## config.mk

```make
export PLATFORM = ihp-sg13g2
export DESIGN_NAME = enoc_switch_allocator
export DESIGN_NICKNAME = d
export VERILOG_FILES = /design/src/rtl/enoc_switch_allocator.sv
export SDC_FILE = /design/constraint.sdc
export NUM_CORES = 1
export LEC_CHECK = 0
export BUFFER_PORTS_ARGS = -buffer_cell sg13g2_buf_2
export CAP_MARGIN = 40
export CORE_MARGIN = 20
export CORE_UTILIZATION = 55
export CTS_BUF_LIST = sg13g2_buf_8
export DETAILED_ROUTE_END_ITERATION = 7
export PLACE_DENSITY_LB_ADDON = 0.1
export SETUP_SLACK_MARGIN = 0.1
export SLEW_MARGIN = 0
export SYNTH_ARGS = -nofsm -noshare
export SYNTH_HDL_FRONTEND = slang
export SYNTH_SLANG_ARGS = --single-unit
```

## constraint.sdc

```tcl
create_clock -name clk -period 4.9 [get_ports clk]
set_input_delay 0.98 -clock clk [delete_from_list [all_inputs] [get_ports clk]]
set_output_delay 0.98 -clock clk [all_outputs]
set_load 0.01 [all_outputs]
```

## src/rtl/enoc_switch_allocator.sv

```systemverilog
// enoc_switch_allocator: per-output round-robin switch allocator with
// wormhole locking. Grants are combinational from the current requests and
// the registered per-output state (ptr, lock, owner).
module enoc_switch_allocator #(
    parameter int M = 5
) (
    input  logic                clk,
    input  logic                reset_n,
    input  logic [0:M-1][0:M-1] i_output_req,
    input  logic [0:M-1]        i_tail,
    input  logic [0:M-1]        i_output_en,
    output logic [0:M-1][0:M-1] o_output_grant,
    output logic [0:M-1]        o_input_grant,
    output logic [0:M-1]        o_output_locked
);
    localparam int PW = (M > 1) ? $clog2(M) : 1;

    // req_t[j][i] = i_output_req[i][j]; gnt_t[i][j] = o_output_grant[j][i]
    logic [0:M-1][0:M-1] req_t;
    logic [0:M-1][0:M-1] gnt_t;

    for (genvar i = 0; i < M; i++) begin : g_in
        for (genvar j = 0; j < M; j++) begin : g_x
            assign req_t[j][i] = i_output_req[i][j];
            assign gnt_t[i][j] = o_output_grant[j][i];
        end
        // Requests are onehot0, so at most one output grants this input.
        assign o_input_grant[i] = |gnt_t[i];
    end

    for (genvar j = 0; j < M; j++) begin : g_out
        logic [PW-1:0] ptr_q;
        logic [PW-1:0] owner_q;
        logic          lock_q;
        logic [PW-1:0] cand;
        logic [PW-1:0] idx;
        logic [PW-1:0] win;
        logic [PW-1:0] ptr_next;
        logic          found;
        logic          hit;

        // Round-robin search from ptr; a locked output only serves its owner.
        always_comb begin
            found = 1'b0;
            cand  = ptr_q;
            idx   = ptr_q;
            for (int unsigned k = 0; k < M; k++) begin
                idx = PW'((32'(ptr_q) + k) % 32'(M));
                if (!found && req_t[j][idx]) begin
                    found = 1'b1;
                    cand  = idx;
                end
            end
            if (lock_q) begin
                win = owner_q;
                hit = req_t[j][owner_q] & i_output_en[j];
            end else begin
                win = cand;
                hit = found & i_output_en[j];
            end
        end

        assign ptr_next = (win == PW'(M - 1)) ? '0 : win + 1'b1;

        for (genvar i = 0; i < M; i++) begin : g_gnt
            assign o_output_grant[j][i] = reset_n & hit & (win == PW'(i));
        end
        assign o_output_locked[j] = reset_n & lock_q;

        // Head grants move the pointer and may lock; tail grants release.
        always_ff @(posedge clk or negedge reset_n) begin
            if (!reset_n) begin
                ptr_q   <= '0;
                owner_q <= '0;
                lock_q  <= 1'b0;
            end else if (hit) begin
                if (lock_q) begin
                    if (i_tail[win]) begin
                        lock_q <= 1'b0;
                    end
                end else begin
                    ptr_q <= ptr_next;
                    if (!i_tail[win]) begin
                        lock_q  <= 1'b1;
                        owner_q <= win;
                    end
                end
            end
        end
    end

endmodule
```

==> impl_results.md <==
* Max-cap violations at 0
* Die Y at 190 um
* Leading cell type in the layout, fill and taps excluded: o21ai_1
* Netlist cell types at 39
* Register bit total from synthesis at 35
* Commonest non-fill, non-tap cells in the layout: 93 x o21ai_1, 84 x nand2_1, 84 x a21oi_1
* IO Count at 72
* Worst hold stages at 2
* Sink Count at 35
* Slew @ Worst Pin at 0.503 ns
* Initial core utilization at 56.2%
* CTS H-tree depth at 3
* GRT Resource Usage Total at 10.2%
* Avg WL per Cell at 25.3 um
* Vias after detailed routing at 7835
* Final Cycle Share at 87.2%
* GPL Wtd Cong at 0.513
* Hold buffer count at CTS at 0
* Initial DRC count at 618
* Die ar. at 36300 um2
* Clk slew on worst S/H paths at 0.03 ns
* Tmin final at 4.27 ns
* DRC errors left at 0
* WS Path Type: in -> out
* DPL Wire Length at 23.4 mm
* Crit Path Max Fanout at 7
* Final Skew at 0.00375 ns
* DRT Wirelength at 28.7 mm
* FF-to-FF setup slack at 2.01 ns
* Largest stage delay, worst path at 0.40 ns
* Max-slew violation count at 0
* F_max at 234 MHz
* Worst setup margin at 0.630 ns
* Maximum number of pins on one net before global-route repair at 9
* Worst r2r src: g_out[0].ptr_q[0]$_DFFE_PN0P_
* Startpoint Class: input pin
* Final hold vios at 0
* First-pass GRT wire length at 45.4 mm
* Predominant post-synthesis flop cell: dfrbpq_1
* Tapcells at 0
* Worst Hold Launch: g_out[0].lock_q$_DFFE_PN0P_
* Placed instance count at 1117
* Antenna violations before repair at 0
* Max-fanout violation count at 0
* Worst slew margin at 79.9%
* Crit path cell chain: buf_2, mux2_1, mux2_1, a221oi_1, a21o_1, nand2_1, nor3_1, o21ai_1, o21ai_1, nand2b_1, nor2_1, or4_1, buf_2
* CTS Root Cell: buf_8
* Warnings from Yosys at 1
* Post-synthesis sequential area ratio at 13.8%
* Num CTS Buffers at 9
* Crit path arrival time at 3.29 ns
* VDD IR max at 0.00716 V
* Cell family with most CP delay: compound AO/OA/AOI/OAI gates
* Worst r2r path cells at 13
* Crit end category: primary output
* Status: complete, no violations
* Mapped Area at 12400 um2
* Cts repair resizes at 0
* Synth Area per Inst at 11.5 um2
* Fin cells at 1131
* Setup TNS at 0 ns
* Port bufs at 71
* HP Class: reg -> reg
* Ant diodes at 0
* Remaining antenna violation count at 0
* Leak pwr at 0.631 uW
* Overflow after GRT at 0
* Vias in the first global route at 7477
* CP max-delay cell: a221oi_1
* CP required at 3.92 ns
* TritonCTS clock tree: built
* Final setup viols at 0
* CP bufs+invs at 2
* Pre-CTS setup slack at 0.668 ns
* Skew-Pair Late Insertion Delay at 0.17 ns
* Post-synthesis cell count at 1082
* Standard-cell row count at 39
* Post-CTS Setup Inserts at 0
* Reg-to-Reg End: g_out[0].owner_q[0]$_DFFE_PN0P_
* Sink of the worst hold path: g_out[0].lock_q$_DFFE_PN0P_
* CTS max path bufs at 2
* Detailed Routing Iterations Pass 1 at 5
* Die Wd at 190 um
* Cell Pwr Density at 274 nW/um2
* Core area at 22100 um2
* Vias per cell at 6.93
* Syn_nets at 1119
* Synthesis-to-finish area growth at 1.95%
* Final net count at 1165
* RSZ-0062 raised after global routing: false
* Layout cell share with drive strength beyond 1 at 8.40%
worst max-delay path by stage:
stage | start | to | slack (ns) | depth (start not counted)
4_1_cts | i_output_req[7] | o_input_grant[3] | 0.66 | 13
6_report | i_output_req[7] | o_input_grant[3] | 0.63 | 13
2_1_floorplan | i_output_req[6] | o_input_grant[4] | 1.25 | 15
3_5_place_dp | i_output_req[7] | o_input_grant[3] | 0.67 | 13
3_3_place_gp | i_output_req[7] | o_input_grant[3] | 0.64 | 13
5_1_grt | i_output_req[9] | o_input_grant[4] | 0.38 | 14
state kept, by name, indices dropped and copies added (netlist names):
| name | count |
|---|---|
| g_out.owner_q | 15 |
| g_out.ptr_q | 15 |
| g_out.lock_q | 5 |
worst reg2reg max path: cells and delay by family, from the launching register on:
family | cells | stage delay [ns]
buf+inv | 2 | 0.37
compound gates | 6 | 1.24
flops | 1 | 0.24
simple gates | 3 | 0.54
mux | 2 | 0.39
logic make-up after synthesis:
kind of cell	count (synthesis)	share of synthesized area, %
buffers and inverters	177	12.5
DFF	35	13.8
and+or+nand+nor	491	36.2
muxes	62	10.3
xor gates and xnor gates	7	0.817
AOI/OAI and AO/OA	310	26.4
metal layers:
| layer | share of wire [%] | GRT usage (%) | wire length, um |
|---|---|---|---|
| Metal5 | 0.052 | 0 | 15 |
| Metal4 | 5.6 | 0.371 | 1610 |
| Metal3 | 43 | 15.5 | 12300 |
| Metal2 | 51 | 26.5 | 14700 |
metrics by stage:
stage	hold slack, ns	area (um2)	power [uW]	util [%]
2_1_floorplan	0.289	12400	2860	-
4_1_cts	0.338	12700	3430	57.3
6_report	0.338	12700	3480	57.3
5_1_grt	0.362	12700	3760	57.3
3_5_place_dp	0.334	12400	3200	56.2
3_3_place_gp	0.330	12400	3210	56.2
final cells by class:
type	count	area, um2
clock buffer	9	212
clock inverter	5	27.2
fill	1355	9460
inverter	62	339
multi-input combinational	870	9180
sequential	35	1710
timing repair buffer	150	1220
power breakdown:
part / switching [uW] / internal, uW / total [uW]
Sequential: 88.9 / 547 / 636
Clock: 80.5 / 138 / 219
Combinational: 1540 / 1080 / 2620
Total: 1710 / 1770 / 3480
Yosys cell counts, drive strengths merged (6+ instances only):
cell type | n | share of area (%)
or3 | 6 | 0.61
dfrbpq | 35 | 14
and2 | 45 | 3.3
nand4 | 15 | 1.3
inv | 62 | 2.7
or4 | 6 | 0.70
nand3 | 44 | 3.2
and4 | 10 | 1.2
a21o | 50 | 5.1
nand2 | 85 | 5.0
buf | 115 | 9.8
nand3b | 23 | 2.3
mux2 | 54 | 7.9
a22oi | 43 | 3.7
nand2b | 53 | 4.0
a221oi | 39 | 4.5
or2 | 29 | 2.1
nor4 | 13 | 1.2
o21ai | 93 | 6.8
a21oi | 85 | 6.2
nor2b | 38 | 2.9
and3 | 10 | 1.0
nor2 | 76 | 4.5
mux4 | 8 | 2.4
nor3 | 38 | 2.8
(Power assumes the default switching activity.)
